This run uses the ASAP7 PDK with modified .lib files. The gates' delay, capacitance and power values were changed, so the results differ from those of the original ASAP7. The other PDK files (.lef, .gds, wire RC) are unchanged.

===== src/rtl/trace_monitor_pkg.sv =====
// Shared definitions for the trace monitor slice.
// Contents: the controller state encoding, the dump_kind constants and the
// dump-beat width helper.
package trace_monitor_pkg;

  typedef enum logic [2:0] {
    ST_IDLE    = 3'd0,
    ST_RUN     = 3'd1,
    ST_DUMP_RF = 3'd2,
    ST_DUMP_TR = 3'd3,
    ST_DONE    = 3'd4
  } state_t;

  localparam logic DUMP_KIND_REG   = 1'b0;
  localparam logic DUMP_KIND_TRACE = 1'b1;

  // A dump beat carries {pc, instr}; register beats are zero-extended to the same width.
  function automatic int unsigned dump_beat_w(input int unsigned addr_w,
                                              input int unsigned instr_w);
    return addr_w + instr_w;
  endfunction

endpackage


===== src/rtl/trace_ring_buf.sv =====
// Circular trace buffer. When it is full, a push overwrites the oldest entry.
// Ports:
//   clk, rst      clock and synchronous active-low reset
//   clr           synchronous clear (empties the buffer)
//   push, wdata   write one entry
//   pop           drop the oldest entry (ignored when empty)
//   rdata         oldest entry (combinational read)
//   empty         buffer holds no entries
//   overwrite     current push discards the oldest entry
module trace_ring_buf #(
  parameter int unsigned WIDTH = 64,
  parameter int unsigned DEPTH = 16
) (
  input  logic             clk,
  input  logic             rst,
  input  logic             clr,
  input  logic             push,
  input  logic [WIDTH-1:0] wdata,
  input  logic             pop,
  output logic [WIDTH-1:0] rdata,
  output logic             empty,
  output logic             overwrite
);

  localparam int unsigned PTR_W = $clog2(DEPTH);

  logic [WIDTH-1:0] mem [DEPTH];
  logic [PTR_W-1:0] wr_ptr;
  logic [PTR_W-1:0] rd_ptr;
  logic [PTR_W:0]   cnt;
  logic             full;
  logic             do_pop;

  assign full      = (cnt == (PTR_W+1)'(DEPTH));
  assign empty     = (cnt == '0);
  assign do_pop    = pop && !empty;
  assign overwrite = push && full && !do_pop;
  assign rdata     = mem[rd_ptr];

  always_ff @(posedge clk) begin
    if (!rst || clr) begin
      wr_ptr <= '0;
      rd_ptr <= '0;
      cnt    <= '0;
    end else begin
      if (push) wr_ptr <= wr_ptr + 1'b1;
      // An overwrite retires the oldest entry exactly like a pop.
      if (do_pop || overwrite) rd_ptr <= rd_ptr + 1'b1;
      if (push && !full && !do_pop) cnt <= cnt + 1'b1;
      else if (do_pop && !push)     cnt <= cnt - 1'b1;
    end
  end

  always_ff @(posedge clk) begin
    if (push) mem[wr_ptr] <= wdata;
  end

endmodule


===== src/rtl/trace_monitor.sv =====
// Run-control and trace monitor for a CPU under test.
// Lets the CPU run for up to MAX_CYCLES cycles or until a PC breakpoint
// commits. The CPU is then frozen and the monitor streams out the register
// file, followed by the retired-instruction trace (oldest first).
// Build option: TRACE_MONITOR_TRACE_BUF_EN includes the trace buffer and the
// trace dump. Without it the dump holds registers only, and trace_ovf is 0.
// Ports:
//   clk, rst                           clock and synchronous active-low reset
//   start                              begin a run (only in IDLE or DONE)
//   bp_en, bp_addr                     PC breakpoint
//   commit_valid/pc/instr              retired instruction
//   cpu_stall                          freezes the CPU in every state but RUN
//   rf_raddr, rf_rdata                 combinational register-file read port
//   dump_valid/ready/kind/idx/data     registered valid/ready dump stream
//   cycle_count, trace_ovf, done       run status
module trace_monitor
  import trace_monitor_pkg::*;
#(
  parameter int unsigned ADDR_W     = 32,
  parameter int unsigned INSTR_W    = 32,
  parameter int unsigned DEPTH      = 16,
  parameter int unsigned MAX_CYCLES = 40,
  parameter int unsigned NUM_REGS   = 32
) (
  input  logic                                       clk,
  input  logic                                       rst,
  input  logic                                       start,
  input  logic                                       bp_en,
  input  logic [ADDR_W-1:0]                          bp_addr,
  input  logic                                       commit_valid,
  input  logic [ADDR_W-1:0]                          commit_pc,
  input  logic [INSTR_W-1:0]                         commit_instr,
  output logic                                       cpu_stall,
  output logic [4:0]                                 rf_raddr,
  input  logic [31:0]                                rf_rdata,
  output logic                                       dump_valid,
  input  logic                                       dump_ready,
  output logic                                       dump_kind,
  output logic [7:0]                                 dump_idx,
  output logic [dump_beat_w(ADDR_W, INSTR_W)-1:0]    dump_data,
  output logic [15:0]                                cycle_count,
  output logic                                       trace_ovf,
  output logic                                       done
);

  localparam int unsigned BEAT_W  = dump_beat_w(ADDR_W, INSTR_W);
  localparam logic [15:0] MAX_CNT = 16'(MAX_CYCLES);
  localparam logic [7:0]  RF_END  = 8'(NUM_REGS);

  state_t             state;
  state_t             state_nxt;
  logic [7:0]         idx;          // next item to fetch in the current dump phase
  logic [15:0]        cnt_inc;
  logic               bp_hit;
  logic               can_load;
  logic               rf_more;
  logic               rf_load;
  logic               tr_load;
  logic               buf_push;
  logic               buf_pop;
  logic               run_clear;
  logic [BEAT_W-1:0]  buf_rdata;
  logic               buf_empty;

  assign cnt_inc  = (cycle_count == 16'hFFFF) ? cycle_count : cycle_count + 16'd1;
  assign bp_hit   = commit_valid && bp_en && (commit_pc == bp_addr);
  // The output register may take a new beat once it is empty or is being accepted.
  assign can_load = !dump_valid || dump_ready;
  assign rf_more  = (idx != RF_END);
  assign rf_raddr = idx[4:0];

  always_ff @(posedge clk) begin
    if (!rst) state <= ST_IDLE;
    else      state <= state_nxt;
  end

  // Dump phases exit only when the last beat has drained from the output register.
  always_comb begin
    state_nxt = state;
    unique case (state)
      ST_IDLE:    if (start) state_nxt = ST_RUN;
      ST_RUN:     if (cnt_inc == MAX_CNT || bp_hit) state_nxt = ST_DUMP_RF;
      ST_DUMP_RF: if (can_load && !rf_more) state_nxt = buf_empty ? ST_DONE : ST_DUMP_TR;
      ST_DUMP_TR: if (can_load && buf_empty) state_nxt = ST_DONE;
      ST_DONE:    if (start) state_nxt = ST_RUN;
      default:    state_nxt = ST_IDLE;
    endcase
  end

  always_comb begin
    cpu_stall = (state != ST_RUN);
    done      = (state == ST_DONE);
    run_clear = start && (state == ST_IDLE || state == ST_DONE);
    buf_push  = (state == ST_RUN) && commit_valid;
    rf_load   = (state == ST_DUMP_RF) && can_load && rf_more;
    tr_load   = (state == ST_DUMP_TR) && can_load && !buf_empty;
    buf_pop   = tr_load;
  end

  always_ff @(posedge clk) begin
    if (!rst) begin
      cycle_count <= '0;
      idx         <= '0;
      dump_valid  <= 1'b0;
      dump_kind   <= DUMP_KIND_REG;
      dump_idx    <= '0;
      dump_data   <= '0;
    end else begin
      if (run_clear)             cycle_count <= '0;
      else if (state == ST_RUN)  cycle_count <= cnt_inc;

      // Every phase change restarts numbering; loads never coincide with a phase change.
      if (state_nxt != state)    idx <= '0;
      else if (rf_load || tr_load) idx <= idx + 8'd1;

      if (rf_load || tr_load) begin
        dump_valid <= 1'b1;
        dump_idx   <= idx;
        dump_kind  <= tr_load ? DUMP_KIND_TRACE : DUMP_KIND_REG;
        if (tr_load)         dump_data <= buf_rdata;
        else if (idx == '0)  dump_data <= '0;
        else                 dump_data <= BEAT_W'(rf_rdata);
      end else if (dump_ready) begin
        dump_valid <= 1'b0;
      end
    end
  end

`ifdef TRACE_MONITOR_TRACE_BUF_EN
  logic buf_overwrite;
  logic ovf_q;

  trace_ring_buf #(
    .WIDTH (BEAT_W),
    .DEPTH (DEPTH)
  ) u_buf (
    .clk       (clk),
    .rst       (rst),
    .clr       (run_clear),
    .push      (buf_push),
    .wdata     ({commit_pc, commit_instr}),
    .pop       (buf_pop),
    .rdata     (buf_rdata),
    .empty     (buf_empty),
    .overwrite (buf_overwrite)
  );

  always_ff @(posedge clk) begin
    if (!rst || run_clear) ovf_q <= 1'b0;
    else if (buf_overwrite) ovf_q <= 1'b1;
  end

  assign trace_ovf = ovf_q;
`else
  // No storage: a permanently empty buffer routes DUMP_RF straight to DONE.
  logic unused_nobuf;
  assign buf_rdata    = '0;
  assign buf_empty    = 1'b1;
  assign trace_ovf    = 1'b0;
  assign unused_nobuf = ^{buf_push, buf_pop, commit_instr, 32'(DEPTH)};
`endif

endmodule


===== config.mk =====
export PLATFORM = asap7
export DESIGN_NAME = trace_monitor
export DESIGN_NICKNAME = d
export VERILOG_FILES = /design/src/rtl/trace_monitor_pkg.sv /design/src/rtl/trace_ring_buf.sv /design/src/rtl/trace_monitor.sv
export SDC_FILE = /design/constraint.sdc
export NUM_CORES = 1
export LEC_CHECK = 0
export ABC_AREA = 1
export BUFFER_PORTS_ARGS = -buffer_cell BUFx2_ASAP7_75t_R
export CAP_MARGIN = 40
export CELL_PAD_IN_SITES_DETAIL_PLACEMENT = 1
export CELL_PAD_IN_SITES_GLOBAL_PLACEMENT = 1
export CORE_ASPECT_RATIO = 1.25
export CORE_MARGIN = 0.75
export CORE_UTILIZATION = 35
export CORNER = WC
export CTS_BUF_LIST = BUFx8_ASAP7_75t_R
export CTS_CLUSTER_DIAMETER = 10
export CTS_CLUSTER_SIZE = 14
export DETAILED_ROUTE_END_ITERATION = 6
export GPL_TIMING_DRIVEN = 0
export PLACE_DENSITY = 0.87
export SLEW_MARGIN = 5
export SYNTH_ARGS = -nofsm -noshare
export SYNTH_HDL_FRONTEND = slang
export SYNTH_SLANG_ARGS = --single-unit
export TNS_END_PERCENT = 1
export WC_NLDM_LIB_FILES = /design/modified/asap7sc7p5t_AO_RVT_SS_nldm_211120.lib /design/modified/asap7sc7p5t_INVBUF_RVT_SS_nldm_220122.lib /design/modified/asap7sc7p5t_OA_RVT_SS_nldm_211120.lib /design/modified/asap7sc7p5t_SIMPLE_RVT_SS_nldm_211120.lib /design/modified/asap7sc7p5t_SEQ_RVT_SS_nldm_220123.lib

===== constraint.sdc =====
# times in ps, capacitances in fF
create_clock -name clk -period 550 [get_ports clk]
set_input_delay 137.5 -clock clk [delete_from_list [all_inputs] [get_ports clk]]
set_output_delay 137.5 -clock clk [all_outputs]
set_load 2 [all_outputs]

===== asap7_excerpts/config.mk =====
# Some lines of asap7/config.mk
# A value set with ?= is a default, which the design's own settings replace.
export DONT_USE_CELLS          = *x1p*_ASAP7* *xp*_ASAP7*
export DONT_USE_CELLS          += SDF* ICG*
export PLACE_DENSITY ?= 0.60
export MIN_ROUTING_LAYER       ?= M2
export MIN_CLK_ROUTING_LAYER   ?= M4
export MAX_ROUTING_LAYER       ?= M7

===== asap7_excerpts/tech.lef =====
# Some lines of asap7/lef/asap7_tech_1x_201209.lef
LAYER M2
  TYPE ROUTING ;
  DIRECTION HORIZONTAL ;
  WIDTH 0.018 ;
  PITCH 0.045 0.036 ;
END M2
LAYER M3
  TYPE ROUTING ;
  DIRECTION VERTICAL ;
  PITCH 0.036 ;
  WIDTH 0.018 ;
END M3
LAYER M4
  TYPE ROUTING ;
  DIRECTION HORIZONTAL ;
  PITCH 0.048 ;
  WIDTH 0.024 ;
END M4
LAYER M5
  TYPE ROUTING ;
  DIRECTION VERTICAL ;
  PITCH 0.048 ;
  WIDTH 0.024 ;
END M5
LAYER M6
  TYPE ROUTING ;
  DIRECTION HORIZONTAL ;
  PITCH 0.064 ;
  WIDTH 0.032 ;
END M6
LAYER M7
  TYPE ROUTING ;
  DIRECTION VERTICAL ;
  PITCH 0.064 ;
  WIDTH 0.032 ;
  TYPE ROUTING ;
  DIRECTION VERTICAL ;
END M7
# Some lines of asap7/lef/asap7sc7p5t_28_R_1x_220121a.lef
SITE asap7sc7p5t
  CLASS CORE ;
  SIZE 0.054 BY 0.270 ;
END asap7sc7p5t

===== asap7_excerpts/setRC.tcl =====
# Some lines of asap7/setRC.tcl
# Resistance in kohm and capacitance in fF, per um of wire. Final timing uses extracted values instead.
set_layer_rc -layer M2 -resistance 4.62311E-02 -capacitance 1.84542E-01
set_layer_rc -layer M3 -resistance 3.63251E-02 -capacitance 1.53955E-01
set_layer_rc -layer M4 -resistance 2.03083E-02 -capacitance 1.89434E-01
set_layer_rc -layer M5 -resistance 1.93005E-02 -capacitance 1.71593E-01
set_layer_rc -layer M6 -resistance 1.18619E-02 -capacitance 1.76146E-01
set_layer_rc -layer M7 -resistance 1.25311E-02 -capacitance 1.47030E-01
set_wire_rc -signal -resistance 3.23151E-02 -capacitance 1.73323E-01
set_wire_rc -clock -resistance 5.13971E-02 -capacitance 1.44549E-01

===== asap7_excerpts/modified/cells.lib =====
/* modified .lib (not the original values) */
/* An excerpt, not the whole library; the values are the modified ones that the flow read. It holds,
   for a selection of cell families, the type with the most total area after synthesis of run 1.
   Some cells of the worst setup path after layout of run 1 are included. Delay tables are given for
   some arcs of that path, cut to the rows and columns near its slews and loads. The other tables
   are samples, cut to their first index points. Units and nominal conditions, the same in each
   file, are given once. Other cells, attributes and tables are omitted. */
/* /design/modified/asap7sc7p5t_AO_RVT_SS_nldm_211120.lib (modified) */
library (asap7sc7p5t_AO_RVT_SS_nldm_211120) {
  delay_model : table_lookup;
  capacitive_load_unit (1,ff);
  leakage_power_unit : "1pW";
  time_unit : "1ps";
  voltage_unit : "1V";
  nom_voltage : 0.63;
  lu_table_template (delay_template_7x7_x1) {
    variable_1 : input_net_transition;
    variable_2 : total_output_net_capacitance;
  }
  cell (AO21x1_ASAP7_75t_R) {
    area : 0.08748;
    leakage_power () {
      value : 1021.16;
    }
    pin (Y) {
      direction : output;
      function : "(A1 * A2) + (B)";
      max_capacitance : 46.08;
      timing () {
        related_pin : "A1";
        timing_sense : positive_unate;
        timing_type : combinational;
        cell_rise (delay_template_7x7_x1) {
          index_1 ("5, 10");
          index_2 ("0.72, 1.44, 2.88");
          values ( \
            "27.9647, 33.9153, 44.8788", \
            "29.3957, 35.3499, 46.3118" \
          );
        }
      }
    }
    pin (A1) {
      direction : input;
      capacitance : 0.540231;
    }
    pin (A2) {
      direction : input;
      capacitance : 0.554665;
    }
    pin (B) {
      direction : input;
      capacitance : 0.555598;
    }
  }
}
/* /design/modified/asap7sc7p5t_INVBUF_RVT_SS_nldm_220122.lib (modified) */
library (asap7sc7p5t_INVBUF_RVT_SS_nldm_211120) {
  lu_table_template (delay_template_7x7_x1) {
    variable_1 : input_net_transition;
    variable_2 : total_output_net_capacitance;
  }
  cell (BUFx2_ASAP7_75t_R) {
    area : 0.0729;
    leakage_power () {
      value : 1150.4;
    }
    pin (Y) {
      direction : output;
      function : "A";
      max_capacitance : 92.16;
    }
    pin (A) {
      direction : input;
      capacitance : 0.400135;
    }
  }
  cell (BUFx3_ASAP7_75t_R) {
    area : 0.08748;
    pin (Y) {
      direction : output;
      function : "A";
      max_capacitance : 92.16;
      timing () {
        related_pin : "A";
        timing_sense : positive_unate;
        timing_type : combinational;
        cell_fall (delay_template_7x7_x1) {
          index_1 ("20, 40");
          index_2 ("2.88, 5.76, 11.52");
          values ( \
            "38.163, 44.6087, 56.0095", \
            "46.0598, 52.5297, 63.9258" \
          );
        }
      }
    }
    pin (A) {
      direction : input;
      capacitance : 0.464289;
    }
  }
  cell (INVx1_ASAP7_75t_R) {
    area : 0.04374;
    leakage_power () {
      value : 820.303;
    }
    pin (Y) {
      direction : output;
      function : "!A";
      max_capacitance : 46.08;
    }
    pin (A) {
      direction : input;
      capacitance : 0.416712;
    }
  }
  cell (INVx2_ASAP7_75t_R) {
    area : 0.05832;
    pin (Y) {
      direction : output;
      function : "!A";
      max_capacitance : 92.16;
      timing () {
        related_pin : "A";
        timing_sense : negative_unate;
        timing_type : combinational;
        cell_fall (delay_template_7x7_x1) {
          index_1 ("20, 40, 80");
          index_2 ("1.44, 2.88, 5.76");
          values ( \
            "14.8227, 19.6512, 27.8591", \
            "19.9921, 26.7141, 36.8668", \
            "26.9879, 36.5402, 50.6686" \
          );
        }
      }
    }
    pin (A) {
      direction : input;
      capacitance : 0.798739;
    }
  }
}
/* /design/modified/asap7sc7p5t_OA_RVT_SS_nldm_211120.lib (modified) */
library (asap7sc7p5t_OA_RVT_SS_nldm_211120) {
  lu_table_template (delay_template_7x7_x1) {
    variable_1 : input_net_transition;
    variable_2 : total_output_net_capacitance;
  }
  power_lut_template (power_template_7x7_x1) {
    variable_1 : input_transition_time;
    variable_2 : total_output_net_capacitance;
  }
  cell (OA21x2_ASAP7_75t_R) {
    area : 0.10206;
    leakage_power () {
      value : 1472.45;
    }
    pin (Y) {
      direction : output;
      function : "(A1 * B) + (A2 * B)";
      max_capacitance : 92.16;
      timing () {
        related_pin : "A1";
        timing_sense : positive_unate;
        timing_type : combinational;
        cell_rise (delay_template_7x7_x1) {
          index_1 ("5, 10");
          index_2 ("1.44, 2.88, 5.76");
          values ( \
            "34.4249, 41.0394, 52.5843", \
            "36.1704, 42.794, 54.3427" \
          );
        }
      }
      internal_power () {
        related_pin : "B";
        when : "(!A1 * A2)";
        rise_power (power_template_7x7_x1) {
          index_1 ("5, 10");
          index_2 ("1.44, 2.88, 5.76");
          values ( \
            "0.118382, 0.123583, 0.128428", \
            "0.116726, 0.121743, 0.126672" \
          );
        }
      }
    }
    pin (A1) {
      direction : input;
      capacitance : 0.446314;
    }
    pin (A2) {
      direction : input;
      capacitance : 0.472344;
    }
    pin (B) {
      direction : input;
      capacitance : 0.462499;
    }
  }
}
/* /design/modified/asap7sc7p5t_SIMPLE_RVT_SS_nldm_211120.lib (modified) */
library (asap7sc7p5t_SIMPLE_RVT_SS_nldm_211120) {
  lu_table_template (delay_template_7x7_x1) {
    variable_1 : input_net_transition;
    variable_2 : total_output_net_capacitance;
  }
  power_lut_template (power_template_7x7_x1) {
    variable_1 : input_transition_time;
    variable_2 : total_output_net_capacitance;
  }
  cell (AND2x2_ASAP7_75t_R) {
    area : 0.08748;
    leakage_power () {
      value : 1377.66;
    }
    pin (Y) {
      direction : output;
      function : "(A * B)";
      max_capacitance : 92.16;
    }
    pin (A) {
      direction : input;
      capacitance : 0.411696;
    }
    pin (B) {
      direction : input;
      capacitance : 0.451157;
    }
  }
  cell (AND3x2_ASAP7_75t_R) {
    area : 0.10206;
    pin (Y) {
      direction : output;
      function : "(A * B * C)";
      max_capacitance : 92.16;
      timing () {
        related_pin : "A";
        timing_sense : positive_unate;
        timing_type : combinational;
        cell_rise (delay_template_7x7_x1) {
          index_1 ("20, 40, 80");
          index_2 ("2.88, 5.76, 11.52");
          values ( \
            "45.9668, 56.1471, 74.2338", \
            "51.7891, 61.9778, 80.0397", \
            "61.9237, 72.1378, 90.2456" \
          );
        }
      }
    }
    pin (A) {
      direction : input;
      capacitance : 0.504223;
    }
    pin (B) {
      direction : input;
      capacitance : 0.468723;
    }
    pin (C) {
      direction : input;
      capacitance : 0.498844;
    }
  }
  cell (NAND2x1_ASAP7_75t_R) {
    area : 0.08748;
    leakage_power () {
      value : 601.741;
    }
    pin (Y) {
      direction : output;
      function : "(!A) + (!B)";
      max_capacitance : 46.08;
      timing () {
        related_pin : "A";
        timing_sense : negative_unate;
        timing_type : combinational;
        cell_rise (delay_template_7x7_x1) {
          index_1 ("5, 10");
          index_2 ("0.72, 1.44");
          values ( \
            "11.6241, 15.3099", \
            "12.9009, 16.6184" \
          );
        }
      }
    }
    pin (A) {
      direction : input;
      capacitance : 0.897152;
    }
    pin (B) {
      direction : input;
      capacitance : 0.896711;
    }
  }
  cell (NOR2x1_ASAP7_75t_R) {
    area : 0.08748;
    leakage_power () {
      value : 1325.48;
    }
    pin (Y) {
      direction : output;
      function : "(!A * !B)";
      max_capacitance : 46.08;
      timing () {
        related_pin : "A";
        timing_sense : negative_unate;
        timing_type : combinational;
        cell_rise (delay_template_7x7_x1) {
          index_1 ("5, 10, 20");
          index_2 ("0.72, 1.44, 2.88");
          values ( \
            "12.6897, 16.9213, 25.2921", \
            "14.1749, 18.4379, 26.8431", \
            "16.746, 21.0408, 29.4972" \
          );
        }
      }
      internal_power () {
        related_pin : "B";
        rise_power (power_template_7x7_x1) {
          index_1 ("5, 10");
          index_2 ("0.72, 1.44");
          values ( \
            "0.136088, 0.138068", \
            "0.132439, 0.134815" \
          );
        }
      }
    }
    pin (A) {
      direction : input;
      capacitance : 0.742762;
    }
    pin (B) {
      direction : input;
      capacitance : 0.754967;
    }
  }
  cell (OR2x2_ASAP7_75t_R) {
    area : 0.08748;
    leakage_power () {
      value : 1874.86;
    }
    pin (Y) {
      direction : output;
      function : "(A) + (B)";
      max_capacitance : 92.16;
      timing () {
        related_pin : "A";
        timing_sense : positive_unate;
        timing_type : combinational;
        cell_rise (delay_template_7x7_x1) {
          index_1 ("5, 10");
          index_2 ("1.44, 2.88");
          values ( \
            "26.7697, 32.215", \
            "28.7022, 34.1422" \
          );
        }
      }
    }
    pin (A) {
      direction : input;
      capacitance : 0.326393;
    }
    pin (B) {
      direction : input;
      capacitance : 0.335906;
    }
  }
  cell (TIELOx1_ASAP7_75t_R) {
    area : 0.04374;
    leakage_power () {
      value : 1.35855;
    }
    pin (L) {
      direction : output;
      function : "0";
    }
  }
  cell (XOR2x2_ASAP7_75t_R) {
    area : 0.16038;
    leakage_power () {
      value : 1744.51;
    }
    pin (Y) {
      direction : output;
      function : "(A * !B) + (!A * B)";
      max_capacitance : 92.16;
      timing () {
        related_pin : "A";
        timing_sense : positive_unate;
        timing_type : combinational;
        when : "!B";
        cell_rise (delay_template_7x7_x1) {
          index_1 ("5, 10");
          index_2 ("1.44, 2.88, 5.76");
          values ( \
            "33.3685, 39.5361, 50.163", \
            "34.8399, 40.9943, 51.6136" \
          );
        }
      }
    }
    pin (A) {
      direction : input;
      capacitance : 0.626969;
    }
    pin (B) {
      direction : input;
      capacitance : 0.666855;
    }
  }
}
/* /design/modified/asap7sc7p5t_SEQ_RVT_SS_nldm_220123.lib (modified) */
library (asap7sc7p5t_SEQ_RVT_SS_nldm_220123) {
  lu_table_template (delay_template_7x7) {
    variable_1 : input_net_transition;
    variable_2 : total_output_net_capacitance;
  }
  power_lut_template (passive_power_template_7x1) {
    variable_1 : input_transition_time;
  }
  cell (DFFHQNx1_ASAP7_75t_R) {
    area : 0.2916;
    leakage_power () {
      value : 2927.86;
    }
    pin (QN) {
      direction : output;
      function : "IQN";
      max_capacitance : 46.08;
      timing () {
        related_pin : "CLK";
        timing_sense : non_unate;
        timing_type : rising_edge;
        cell_fall (delay_template_7x7) {
          index_1 ("20, 40, 80");
          index_2 ("0.72, 1.44");
          values ( \
            "69.1688, 76.8914", \
            "75.5221, 83.241", \
            "85.4167, 93.1274" \
          );
        }
      }
    }
    pin (CLK) {
      direction : input;
      capacitance : 0.339445;
      internal_power () {
        when : "(!D * !QN)";
        fall_power (passive_power_template_7x1) {
          index_1 ("5, 10, 20");
          values ( \
            "0.58218, 0.579467, 0.574182" \
          );
        }
      }
    }
    pin (D) {
      direction : input;
      capacitance : 0.398792;
    }
    ff (IQN,IQNN) {
      clocked_on : "CLK";
      next_state : "!D";
    }
  }
}

The following results are with the modified .lib, not the original.
[Yosys cells after proc, flatten, opt, wreduce, memory -nomap -nowiden]
Index checks and enable logic that the tools add are counted.
Cells by class
  add/subtract/negate cells: 2
  eq/ne operators: 10
  muxes and demuxes: 9
  bitwise gates (word level): 1
  reductions and logical operators: 17
Operators by type and width (number)
  $eq A32 B32 Y1: 1
  $mux W32: 1
  $add A16 B1 Y16 const B: 1
  $eq A16 B16 Y1 const B: 1
  $eq A16 B6 Y1 const B: 1
  $mux W16: 1
  $mux W3: 4
  $pmux W3 S4: 1
  $add A8 B1 Y8 const B: 1
  $logic_not A8 Y1: 1
  $ne A8 B6 Y1 const B: 1
  $eq A3 B2 Y1 const B: 2
  $logic_and A1 B1 Y1: 6
  $reduce_or A2 Y1: 3
  $eq A3 B1 Y1 const B: 1
  $eq A3 B3 Y1 const B: 1
  $logic_not A3 Y1: 1
  $logic_or A1 B1 Y1: 3
  $ne A3 B1 Y1 const B: 1
  $ne A3 B3 Y1: 1
  $logic_not A1 Y1: 2
  $mux W1: 2
  $reduce_bool A2 Y1: 1
  $not A1 Y1: 1
Word-level totals
  bits in registers: 100
  bits of input ports: 134
  output and inout port bits: 98
  logic and storage cells: 45

[Depth between registers and ports, before layout]
Gate-level depths: netlist of run 1.
  depth in word-level cells: 8
  mapped depth: 15
  depth with buffers taken out: 14

[Worst setup path before layout of run 1]
Ideal clock, no wire load.
  kind: register -> output
  start: reg state[0]
  end: out cpu_stall
  arrival: 287.1 ps
  data required time: 412.5 ps
  path slack: 125.4 ps
  cell stages (with the launch flop): 5
  path buffers: 1
  cell sequence: DFFHQNx1 -> INVx1 -> AND3x1 -> INVx1 -> BUFx2
Between the ends
  longest elaborated chain between the ends: 1
RTL lines
  start, declared: line trace_monitor.sv:50  | state_t state;
  start signal, assigned: line trace_monitor.sv:74  | else state <= state_nxt;
  $ne A3 B1 Y1: line trace_monitor.sv:91  | cpu_stall = (state != ST_RUN);
  end, declared: line trace_monitor.sv:33  | output logic cpu_stall,
Every way passes these cells.

[Worst setup path in the final report of run 1]
Ends and elaborated chain as after synthesis.

[Use of the excerpt's cells after synthesis of run 1]
Cells by type
  DFFHQNx1: number 68, area 19.829 um^2
  NOR2x1: number 80, area 6.998 um^2
  OA21x2: number 55, area 5.613 um^2
  INVx1: number 124, area 5.424 um^2
  NAND2x1: number 52, area 4.549 um^2
  BUFx2: number 54, area 3.937 um^2
  AO21x1: number 39, area 3.412 um^2
  XOR2x2: number 20, area 3.208 um^2
  BUFx3: number 8, area 0.700 um^2
  AND2x2: number 7, area 0.612 um^2
  OR2x2: number 4, area 0.350 um^2
  INVx2: number 4, area 0.233 um^2
  TIELOx1: number 1, area 0.044 um^2
  other types (20): number 103, area 14.084 um^2
  total: number 619, area 68.993 um^2

[Worst setup path after layout of run 1, arc by arc]
Loads are pin plus wire capacitance. Wire resistance can move a delay away from a plain table lookup.
Launch
  kind: register -> output
  clock arrival at the launching flip-flop: 83.2 ps
Arcs
  DFFHQNx1: timing arc CLK to QN, edges rise to fall, input wire delay 0.0 ps, slew at the input 24.1 ps, output load 1.44 fF, arc delay 78.1 ps, arrival at the output 161.3 ps
  INVx2: timing arc A to Y, edges fall to rise, input wire delay 0.1 ps, slew at the input 37.0 ps, output load 3.12 fF, arc delay 30.1 ps, arrival at the output 191.6 ps
  AND3x2: timing arc A to Y, edges rise to rise, input wire delay 0.1 ps, slew at the input 36.4 ps, output load 4.71 fF, arc delay 57.0 ps, arrival at the output 248.7 ps
  INVx2: timing arc A to Y, edges rise to fall, input wire delay 0.5 ps, slew at the input 43.4 ps, output load 4.22 fF, arc delay 32.0 ps, arrival at the output 281.2 ps
  BUFx3: timing arc A to Y, edges fall to fall, input wire delay 0.2 ps, slew at the input 37.6 ps, output load 8.33 fF, arc delay 55.7 ps, arrival at the output 337.0 ps
  BUFx2: timing arc A to Y, edges fall to fall, input wire delay 2.7 ps, slew at the input 43.2 ps, output load 2.12 fF, arc delay 49.1 ps, arrival at the output 388.7 ps
End of the path
  arrival: 388.9 ps
  data required time: 412.5 ps
  path slack: 23.6 ps

The following results are with the modified .lib, not the original.
==> reports/results.tsv, run 1 <==
stage	metric	value	unit
synthesis	synth unique cells	33	
timing	hold slack	94.48	ps
timing	Max Fclk	1900	MHz
floorplanning	num rows	57	
floorplanning	die area	241.7	um^2
setup_path	crit path kind	reg -> out	
cts	Sinks on Clock Net	68	
synthesis	Yosys Warn Count	1	
timing	RSZ-0062 raised after global routing	no	
global_routing	pin count of the biggest net entering global routing	14	
routing	DRC	0	
cells_and_area	P&R area growth vs syn	27.77	%
run	Max-cap violations	0	
power_and_ir_drop	power consumption	0.2708	mW
routing	drt first pass iters	3	
global_routing	Overflow after GRT	0	
synthesis	sequential area share after synthesis	0.2874	
setup_path	Arrival @ worst endpoint	389	ps
power_and_ir_drop	pwr/cell area	3071	mW/mm^2
timing	Worst-Margin Slew	128.8	ps
timing	fin crit share	0.9571	
power_and_ir_drop	Clk network pwr share	0.274	
cts	Clock Latency Late Sink	84	ps
routing	DR vias	5316	
min_path	Hold Crit Class	reg -> reg	
timing	final setup violation count	0	
placed_design	port bufs	165	
cts	hold buffer count at CTS	0	
timing	setup TNS	0	ps
global_routing	vias in the first global route	5739	
routing	final WL	1577	um
cts	CTS Buf Count	9	
cts	CTS max path bufs	2	
global_routing	Total GRT Usage	0.08153	
cts	H-tree depth	3	
placed_design	detailed placement HPWL	1327	um
power_and_ir_drop	Sw Pwr	0.06416	mW
routing	Top Metal Used	M5	
routing	Routed wire per std cell	1.664	um
routing	Via density	5.608	
routing	Detail Route M4 WL	87	um
setup_path	Worst Setup End Kind	output port	
floorplanning	CORE AREA	192.8	um^2
timing	min cycle time layout	526.4	ps
timing	fin. max-slew vios	0	
routing	M2 Wirelength	536	um
power_and_ir_drop	sequential power share	0.568	
cells_and_area	most frequent cells in the layout	BUFx2, INVx1, NOR2x1	
cts	CTS tree	done	
cells_and_area	antenna diode count	0	
routing	post-route ant nets	0	
power_and_ir_drop	maximum VDD drop	0.8992	mV
floorplanning	Die H	17.20	um
cts	root buffer cell	BUFx8	
synthesis	Synth Cell Area	68.99	um^2
power_and_ir_drop	Comb pwr share	0.159	
routing	M3 wire len	794	um
timing	Slew HR	0.5975	
power_and_ir_drop	LEAKAGE	911.9	nW
floorplanning	DIE WIDTH	14.06	um
cells_and_area	commonest non-fill, non-tap cell in the layout	BUFx2	
cts	clk slew on worst S/H paths	25	ps
setup_path	type of origin of the critical path	register	
cells_and_area	share of layout cells above drive strength 1	0.4544	
global_routing	first-pass GRT wire length	2511	um
cells_and_area	Util after Layout	0.4572	
setup_path	Worst Path Required	413	ps
timing	Hold Vio Cnt, Final	0	
power_and_ir_drop	switching part of the total	0.2370	
synthesis	Post-Syn Instances	619	
synthesis	Syn Area/Cell	0.1115	um^2
power_and_ir_drop	Internal	0.2057	mW
setup_path	Worst Path Max Fanout	10	
synthesis	Synth Register Bits	68	
routing	DR iter-0 viols	45	
floorplanning	Initial Utilization	0.3578	
placed_design	DP Area	85.79	um^2
outcome	status	complete, no violations	
cells_and_area	Nets	963	
cells_and_area	Final Instance Area	88.15	um^2
placed_design	gpl congestion	0.5662	
floorplanning	Ports	232	
timing	Clock Skew	4.339	ps
-- cell usage after synthesis, drive strengths merged --
master	instances	area (um^2)
AND2	7	0.6124
OAI21	5	0.5832
XOR2	23	3.732
DFFHQN	68	19.83
AOI21	14	1.633
AOI221	3	0.6124
NOR3	2	0.3208
OA21	55	5.613
AND3	7	0.6124
OR3	4	0.3499
NAND3	11	1.764
AOI22	4	0.5832
OR2	4	0.3499
AOI211	3	0.5249
TIELO	1	0.04374
XNOR2	12	1.925
BUF	65	5.074
NOR2	97	9.477
NAND2	57	5.278
AND5	3	0.3499
AND4	2	0.2041
INV	131	5.890
AO21	40	3.514
OA211	1	0.1166
-- per-layer routing --
| metal | vias up | track usage |
|---|---|---|
| M7 | - | 0 |
| M6 | 0 | 0 |
| M5 | 0 | 0.05490 |
| M4 | 162 | 0.01951 |
| M3 | 259 | 0.1762 |
| M2 | 2676 | 0.1473 |
| M1 | 2219 | - |
-- what timing repair did --
item	CTS	global route
setup buffers	0	1
endpoints found under the setup margin	1	1
gates resized for setup	4	0
-- final cells by class --
| cell class | count | area, um^2 |
|---|---|---|
| flip-flops and latches | 68 | 19.83 |
| tie cells | 34 | 1.487 |
| repair buffers | 166 | 12.12 |
| fillers | 1424 | 104.7 |
| clock inverters | 7 | 0.6415 |
| well taps | 114 | 3.324 |
| multi-input cells | 354 | 38.17 |
| inverters | 131 | 5.919 |
| clock buffers | 9 | 1.575 |
| plain buffers | 65 | 5.088 |
-- worst max-delay path, cell delays in order, from the launching register on --
cell      delay, ps
DFFHQNx1         78
INVx2            30
AND3x2           57
INVx2            32
BUFx3            56
BUFx2            49
-- sequential cells by signal, indices dropped and copies added, names as in the netlist --
register     flops
idx              8
dump_valid       1
state            3
dump_data       32
cycle_count     16
dump_idx         8
-- power groups by stage --
stage | clock network, mW | registers [mW] | logic, mW
2_1_floorplan | 0 | 0.159 | 0.0303
3_3_place_gp | 0 | 0.159 | 0.0422
3_5_place_dp | 0 | 0.159 | 0.0426
4_1_cts | 0.0756 | 0.154 | 0.0428
5_1_grt | 0.0801 | 0.154 | 0.0457
6_report | 0.0742 | 0.154 | 0.0429
-- logic make-up after synthesis --
group | synth area share
buffers and inverters | 0.1589
AND/OR/NAND/NOR | 0.2800
AO/OA/AOI/OAI | 0.1910
flip-flops | 0.2874
XOR/XNOR | 0.08199
other | 0.0006340
-- stage by stage --
| stage | worst slack (ps) | std cells |
|---|---|---|
| finish | 23.62 | 948 |
| global route | 7.301 | 948 |
| CTS | 0.7082 | 947 |
| detailed placement | 18.82 | 931 |
| global placement | 14.28 | 931 |
| floorplan | 125.4 | 652 |
-- path summary, 6_finish.rpt --
kind                            cells after the start  slack, ps             to      startpoint
worst max register to register                     13         98         idx[4]  cycle_count[0]
worst min register to register                      2         94  dump_data[28]   dump_data[28]
worst min-delay path                                2         94  dump_data[28]   dump_data[28]
worst max-delay path                                5         24      cpu_stall        state[0]
Note: power is estimated with default switching activity, not from simulation.
==> run 2: changes to the inputs <==
Settings changed: BUFFER_PORTS_ARGS -buffer_cell BUFx2_ASAP7_75t_R to default, DONT_BUFFER_PORTS from default to 1, PLACE_DENSITY 0.87 to 0.72.
The following results are with the modified .lib, not the original.
==> reports/results.tsv, run 2 (synthesis gave the netlist of run 1 again) <==
stage	metric	value	unit	change
cts	CTS max path bufs	2		unchanged
cts	Clock Latency Late Sink	85	ps	about the same
power_and_ir_drop	maximum VDD drop	0.9929	mV	+10%
cells_and_area	most frequent cells in the layout	INVx1, NOR2x1, DFFHQNx1		
cells_and_area	share of layout cells above drive strength 1	0.3174		-0.1371
cells_and_area	Top reg by flops	dump_data		
min_path	Hold Crit Class	in -> reg		
timing	Max Fclk	1922	MHz	+1.2%
timing	Clock Skew	4.824	ps	+0.4850 ps
routing	Detail Route M4 WL	129	um	+48%
cells_and_area	multi-input logic area	38.17	um^2	unchanged
floorplanning	DIE WIDTH	14.06	um	unchanged
floorplanning	Die H	17.20	um	unchanged
cts	Sinks on Clock Net	68		unchanged
setup_path	Worst Path Max Fanout	10		unchanged
cells_and_area	Reg area	19.83	um^2	unchanged
cells_and_area	Nets	797		-17%
global_routing	first-pass GRT wire length	2351	um	-6.4%
global_routing	Total GRT Usage	0.07585		-0.005686
cells_and_area	commonest non-fill, non-tap cell in the layout	INVx1		
cells_and_area	number of flip-flops under the largest register name	32		unchanged
routing	post-route ant nets	0		unchanged
cts	CTS Buf Count	9		unchanged
routing	DR vias	4622		-13%
routing	Routed wire per std cell	1.875	um	+13%
timing	RSZ-0062 raised after global routing	no		
cts	hold buffer count at CTS	0		unchanged
cts	H-tree depth	3		unchanged
setup_path	flop-to-flop setup slack	95	ps	-3 ps
setup_path	crit path kind	reg -> out		
setup_path	r2r endpoint	idx[6]		
global_routing	M2 Resource Use GR	0.1393		-0.007940
timing	setup TNS	0	ps	unchanged
global_routing	Overflow after GRT	0		unchanged
cts	root buffer cell	BUFx8		
setup_path	Worst Reg2Reg Path Length in Cells	13		unchanged
placed_design	detailed placement HPWL	1219	um	-8.2%
timing	fin. max-slew vios	0		unchanged
routing	final WL	1466	um	-7.0%
floorplanning	num rows	57		unchanged
routing	M2 Wirelength	507	um	-5.4%
routing	drt first pass iters	2		-1
timing	final setup violation count	0		unchanged
timing	Worst-Margin Slew	142.6	ps	+13.78 ps
placed_design	DP Area	73.76	um^2	-14%
run	Max-cap violations	0		unchanged
cts	post-CTS sizing	2		-2
placed_design	port bufs	0		-100%
floorplanning	Initial Utilization	0.3578		unchanged
global_routing	Top Usage Layer GRT	M3		
outcome	status	complete, no violations		
setup_path	Worst Setup End Kind	output port		
timing	fin crit share	0.9460		-0.01105
timing	Hold Vio Cnt, Final	0		unchanged
setup_path	Worst Path Required	413	ps	about the same
cells_and_area	P&R area growth vs syn	10.40	%	
placed_design	gpl congestion	0.5539		-2.2%
global_routing	vias in the first global route	5053		-12%
floorplanning	Ports	232		unchanged
timing	Slew HR	0.5544		-0.04306
cells_and_area	fillers	1273		-11%
cells_and_area	antenna diode count	0		unchanged
min_path	Hold Path Cell Cnt	2		unchanged
power_and_ir_drop	pwr/cell area	3466	mW/mm^2	+13%
floorplanning	CORE AREA	192.8	um^2	unchanged
timing	min cycle time layout	520.3	ps	-6.075 ps
global_routing	routing usage on M4	0.03602		+0.01651
min_path	Hold Path Origin	rst		
floorplanning	die area	241.7	um^2	unchanged
setup_path	reg2reg start	cycle_count[0]		
min_path	Hold EP	dump_idx[1]		
cells_and_area	biggest registers after layout	dump_data x32, cycle_count x16		
routing	DRC	0		unchanged
cts	total setup buffers inserted after CTS	0		unchanged
power_and_ir_drop	LEAKAGE	769.0	nW	-16%
routing	Via density	5.910		+5.4%
routing	M3 wire len	712	um	-10%
cts	clk slew on worst S/H paths	24	ps	about the same
global_routing	grt M3 use	0.1558		-0.02038
setup_path	type of origin of the critical path	register		
timing	hold slack	51.24	ps	-43.24 ps
cells_and_area	Final Instance Area	76.17	um^2	-14%
setup_path	Arrival @ worst endpoint	383	ps	-6 ps
cts	CTS tree	done		
routing	DR iter-0 viols	102		+130%
global_routing	pin count of the biggest net entering global routing	13		-1
[run 2: cell count changes in the layout (fill, tap and decap cells not counted)]
cell / change
INVx6: -2
BUFx2: -165
INVx3: -1
INVx1: +1
BUFx8: +2
BUFx3: -1
INVx2: -1
INVx5: +1
[run 2: metrics by stage]
| stage | power, mW | worst slack, ps | utilization | std cells |
|---|---|---|---|---|
| after CTS | 0.2661 | 8.821 | 0.3950 | 782 |
| after detailed placement | 0.1924 | 51.73 | 0.3826 | 766 |
| after global placement | 0.1919 | 54.06 | 0.3826 | 766 |
| after floorplan | 0.1890 | 125.4 | - | 652 |
| final | 0.2640 | 29.69 | 0.3950 | 782 |
| after global routing | 0.2725 | 14.57 | 0.3950 | 782 |
[run 2: worst max-delay path by stage]
| stage | from | end | slack [ps] | depth (start not counted) |
|---|---|---|---|---|
| 2_1_floorplan | state[0] | cpu_stall | 125 | 4 |
| 3_5_place_dp | rst | idx[1] | 52 | 7 |
| 6_report | state[0] | cpu_stall | 30 | 4 |
| 5_1_grt | state[0] | cpu_stall | 15 | 4 |
| 4_1_cts | state[0] | cpu_stall | 9 | 4 |
| 3_3_place_gp | rst | idx[2] | 54 | 7 |
[run 2: metal layers]
metal / vias up / share of wire
M6: 0 / 0
M4: 141 / 0.088
M1: 1890 / -
M2: 2327 / 0.35
M7: - / 0
M5: 2 / 0.080
M3: 262 / 0.49
[run 2: area by class of cell]
class	instances	share of cell area
clock inverter	5	0.005743
clock buffer	11	0.02527
multi-input combinational	354	0.5011
tie	34	0.01953
tap	114	0.04364
inverter	131	0.07753
buffer	65	0.06681
sequential	68	0.2603
[run 2: report_power, final]
group	leakage, nW	switching [mW]	internal [mW]
Clock	30.3	0.0376	0.0390
Combinational	578	0.0187	0.0142
Sequential	160	0.00177	0.152
Total	769	0.0581	0.205
[run 2: worst max-delay path, stage by stage (launching register included)]
cell,delay [ps]
DFFHQNx1,89
INVx1,50
AND3x2,64
INVx2,33
BUFx3,60
==> run 3: changes to the inputs <==
Settings changed: ABC_AREA 1 to default, PLACE_DENSITY 0.72 to 0.73, SLEW_MARGIN 5 to 40.
The following results are with the modified .lib, not the original.
==> reports/results.tsv, run 3 <==
stage	metric	value	unit	change
synthesis	cell taking the most area after synthesis	DFFHQNx1		
synthesis	Syn Area/Cell	0.1137	um^2	+2.0%
routing	Via density	6.307		+6.7%
routing	drt first pass iters	4		+2
power_and_ir_drop	pwr/cell area	3674	mW/mm^2	+6.0%
setup_path	r2r endpoint	state[1]		
synthesis	Yosys Warn Count	1		unchanged
setup_path	crit path kind	reg -> reg		
timing	Clock Skew	4.173	ps	-0.6510 ps
setup_path	worst path cell trace	OR5x1 -> OR4x1 -> XNOR2x1 -> OR5x1 -> OR5x1 -> BUFx3 -> NAND2x1 -> AO22x1		
placed_design	detailed placement HPWL	1084	um	-11%
cells_and_area	Nets	713		-11%
timing	Worst-Margin Slew	136.9	ps	-5.670 ps
floorplanning	CORE AREA	166.1	um^2	-14%
synthesis	adder-cell share of the synthesized area	0		unchanged
floorplanning	Ports	232		unchanged
cells_and_area	share of layout cells above drive strength 1	0.3801		+0.06277
global_routing	Overflow after GRT	0		unchanged
cells_and_area	number of flip-flops under the largest register name	32		unchanged
cts	CTS tree	done		
synthesis	sequential area share after synthesis	0.3341		+0.04667
cts	CTS Buf Count	9		unchanged
global_routing	pin count of the biggest net entering global routing	13		unchanged
global_routing	Total GRT Usage	0.07777		+0.001924
setup_path	buffers and inverters on the worst path	1		-2
setup_path	Worst Setup End Kind	register		
cells_and_area	biggest registers after layout	dump_data x32, cycle_count x16		
routing	M2 Wirelength	487	um	-3.9%
power_and_ir_drop	LEAKAGE	683.2	nW	-11%
cts	H-tree depth	3		unchanged
timing	final setup violation count	0		unchanged
global_routing	vias in the first global route	4589		-9.2%
run	Max-cap violations	0		unchanged
synthesis	synth unique cells	34		+3.0%
cts	root buffer cell	BUFx8		
synthesis	Synth top area share	0.3341		+0.04667
power_and_ir_drop	maximum VDD drop	0.9997	mV	+0.69%
synthesis	Post-synth ARST share	0		unchanged
synthesis	Post-Syn Instances	522		-16%
setup_path	Worst Reg2Reg Path Length in Cells	8		-5
synthesis	Synth Cell Area	59.36	um^2	-14%
synthesis	Top FF cell, synth	DFFHQNx1		
setup_path	CP startpoint	cycle_count[10]		
cells_and_area	most frequent cells in the layout	INVx1, BUFx2, DFFHQNx1		
cts	clk slew on worst S/H paths	23	ps	-2 ps
floorplanning	num rows	53		-7.0%
synthesis	area fraction in compound gates after synthesis	0.1862		-0.004845
floorplanning	Die H	16.06	um	-6.6%
setup_path	Worst Path Required	615	ps	+203 ps
cells_and_area	P&R area growth vs syn	13.76	%	
placed_design	DP Area	63.89	um^2	-13%
setup_path	crit-path leading delay family	simple AND/OR/NAND/NOR gates		
setup_path	flop-to-flop setup slack	9	ps	-86 ps
setup_path	Worst Path Max Fanout	4		-6
synthesis	combinational family with the most area after synthesis	simple AND/OR/NAND/NOR gates		
routing	Detail Route M4 WL	163	um	+26%
synthesis	Synth Register Bits	68		unchanged
cts	Clock Latency Late Sink	83	ps	about the same
cts	CTS max path bufs	2		unchanged
cells_and_area	Final Instance Area	67.52	um^2	-11%
synthesis	XOR/XNOR Fraction of Synth Area	0.06509		-0.01690
routing	post-route ant nets	0		unchanged
timing	setup TNS	0	ps	unchanged
setup_path	type of origin of the critical path	register		
setup_path	Max stage delay on crit path	84	ps	-5 ps
floorplanning	Initial Utilization	0.3573		-0.0005753
synthesis	most frequent cell after synthesis	INVx1		
timing	fin. max-slew vios	0		unchanged
setup_path	Arrival @ worst endpoint	606	ps	+223 ps
timing	Max Fclk	1849	MHz	-3.8%
timing	min cycle time layout	540.8	ps	+20.52 ps
cells_and_area	commonest non-fill, non-tap cell in the layout	INVx1		
floorplanning	die area	211.1	um^2	-13%
routing	DR vias	4352		-5.8%
timing	Hold Vio Cnt, Final	0		unchanged
synthesis	Simple-Gate Fraction of Synth Area	0.2481		-0.03191
synthesis	most area-consuming cells after synthesis	DFFHQNx1, BUFx2, INVx1, AO21x1, AND2x2		
timing	fin crit share	0.9833		+0.03731
synthesis	Commonest cells post-synth	INVx1, BUFx2, DFFHQNx1		
min_path	Hold Crit Class	reg -> reg		
routing	M3 wire len	628	um	-12%
global_routing	first-pass GRT wire length	2125	um	-9.6%
timing	Slew HR	0.5722		+0.01772
setup_path	reg2reg start	cycle_count[10]		
cts	Sinks on Clock Net	68		unchanged
placed_design	gpl congestion	0.5716		+3.2%
placed_design	port bufs	0		unchanged
min_path	Hold Path Cell Cnt	1		-1
floorplanning	DIE WIDTH	13.15	um	-6.5%
routing	final WL	1353	um	-7.7%
routing	DR iter-0 viols	111		+8.8%
outcome	status	complete, no violations		
cells_and_area	Top reg by flops	dump_data		
routing	Top Metal Used	M5		
routing	Routed wire per std cell	1.961	um	+4.6%
setup_path	Crit-path slowest cell	OR5x1		
cells_and_area	antenna diode count	0		unchanged
setup_path	Worst path most repeated cell	OR5x1		
routing	DRC	0		unchanged
timing	RSZ-0062 raised after global routing	yes		
min_path	Hold EP	cycle_count[15]		
min_path	Hold Path Origin	cycle_count[15]		
## run 3: cell count changes after synthesis, moves of 12 or more
cell,before,now
AND2x2,7,41
AND3x1,7,36
AOI21x1,14,2
BUFx2,54,81
INVx1,124,86
NAND2x1,52,20
NOR2x1,80,7
NOR2x2,17,0
OA211x2,1,21
OA21x2,55,10
OR4x1,0,20
## run 3: metrics by stage
stage               total power, mW  instances  hold slack (ps)  setup slack [ps]    util
finish                       0.2481        690            92.48             9.174  0.4064
global route                 0.2558        690            97.10            -5.712  0.4064
CTS                          0.2495        686            93.75            -15.59  0.4039
detailed placement           0.1800        661            93.31            -32.64  0.3846
global placement             0.1797        661            91.39            -31.10  0.3846
floorplan                    0.1776        555            79.04             10.11       -
## run 3: kinds of logic (layout without fill, tap and decap cells)
family                 count (synthesis)  count (layout)
XOR/XNOR                              24              24
AO/OA/AOI/OAI                        101             101
other                                  1              34
flip-flops                            68              68
AND/OR/NAND/NOR                      159             159
buffers and inverters                169             198
## run 3: how the worst max path moves through the flow
stage | to | depth (start not counted)
floorplan | idx[0] | 8
global placement | idx[2] | 8
detailed placement | idx[2] | 8
CTS | state[1] | 9
global route | state[1] | 8
finish | state[1] | 8
## run 3: metal layers
layer  GRT usage  vias to the layer above
M1             -                     1746
M2        0.1505                     2201
M3        0.1567                      309
M4       0.04603                       96
M5       0.02735                        0
M6             0                        0
M7             0                        -
## run 3: power by group
part	total, mW	switching (mW)	internal [mW]	leakage (nW)
logic	0.0242	0.0124	0.0113	495
clock network	0.0723	0.0363	0.0359	29.2
registers	0.152	0.000863	0.151	159
## run 3: what timing repair did
action,4_1_cts,5_1_grt
gates resized for setup,6,3
pin swaps,7,5
hold buffers,0,0
setup buffers,10,7
setup endpoints to repair,11,10
endpoints found under the hold margin,0,0
## run 3: layout make-up
| class | instances | area (um^2) |
|---|---|---|
| Tie cell | 34 | 1.487 |
| Sequential cell | 68 | 19.83 |
| Multi-Input combinational cell | 284 | 29.80 |
| Clock buffer | 10 | 1.750 |
| Inverter | 86 | 3.791 |
| Fill cell | 1086 | 98.62 |
| Tap cell | 106 | 3.091 |
| Timing Repair Buffer | 17 | 1.487 |
| Buffer | 79 | 5.788 |
| Clock inverter | 6 | 0.4957 |
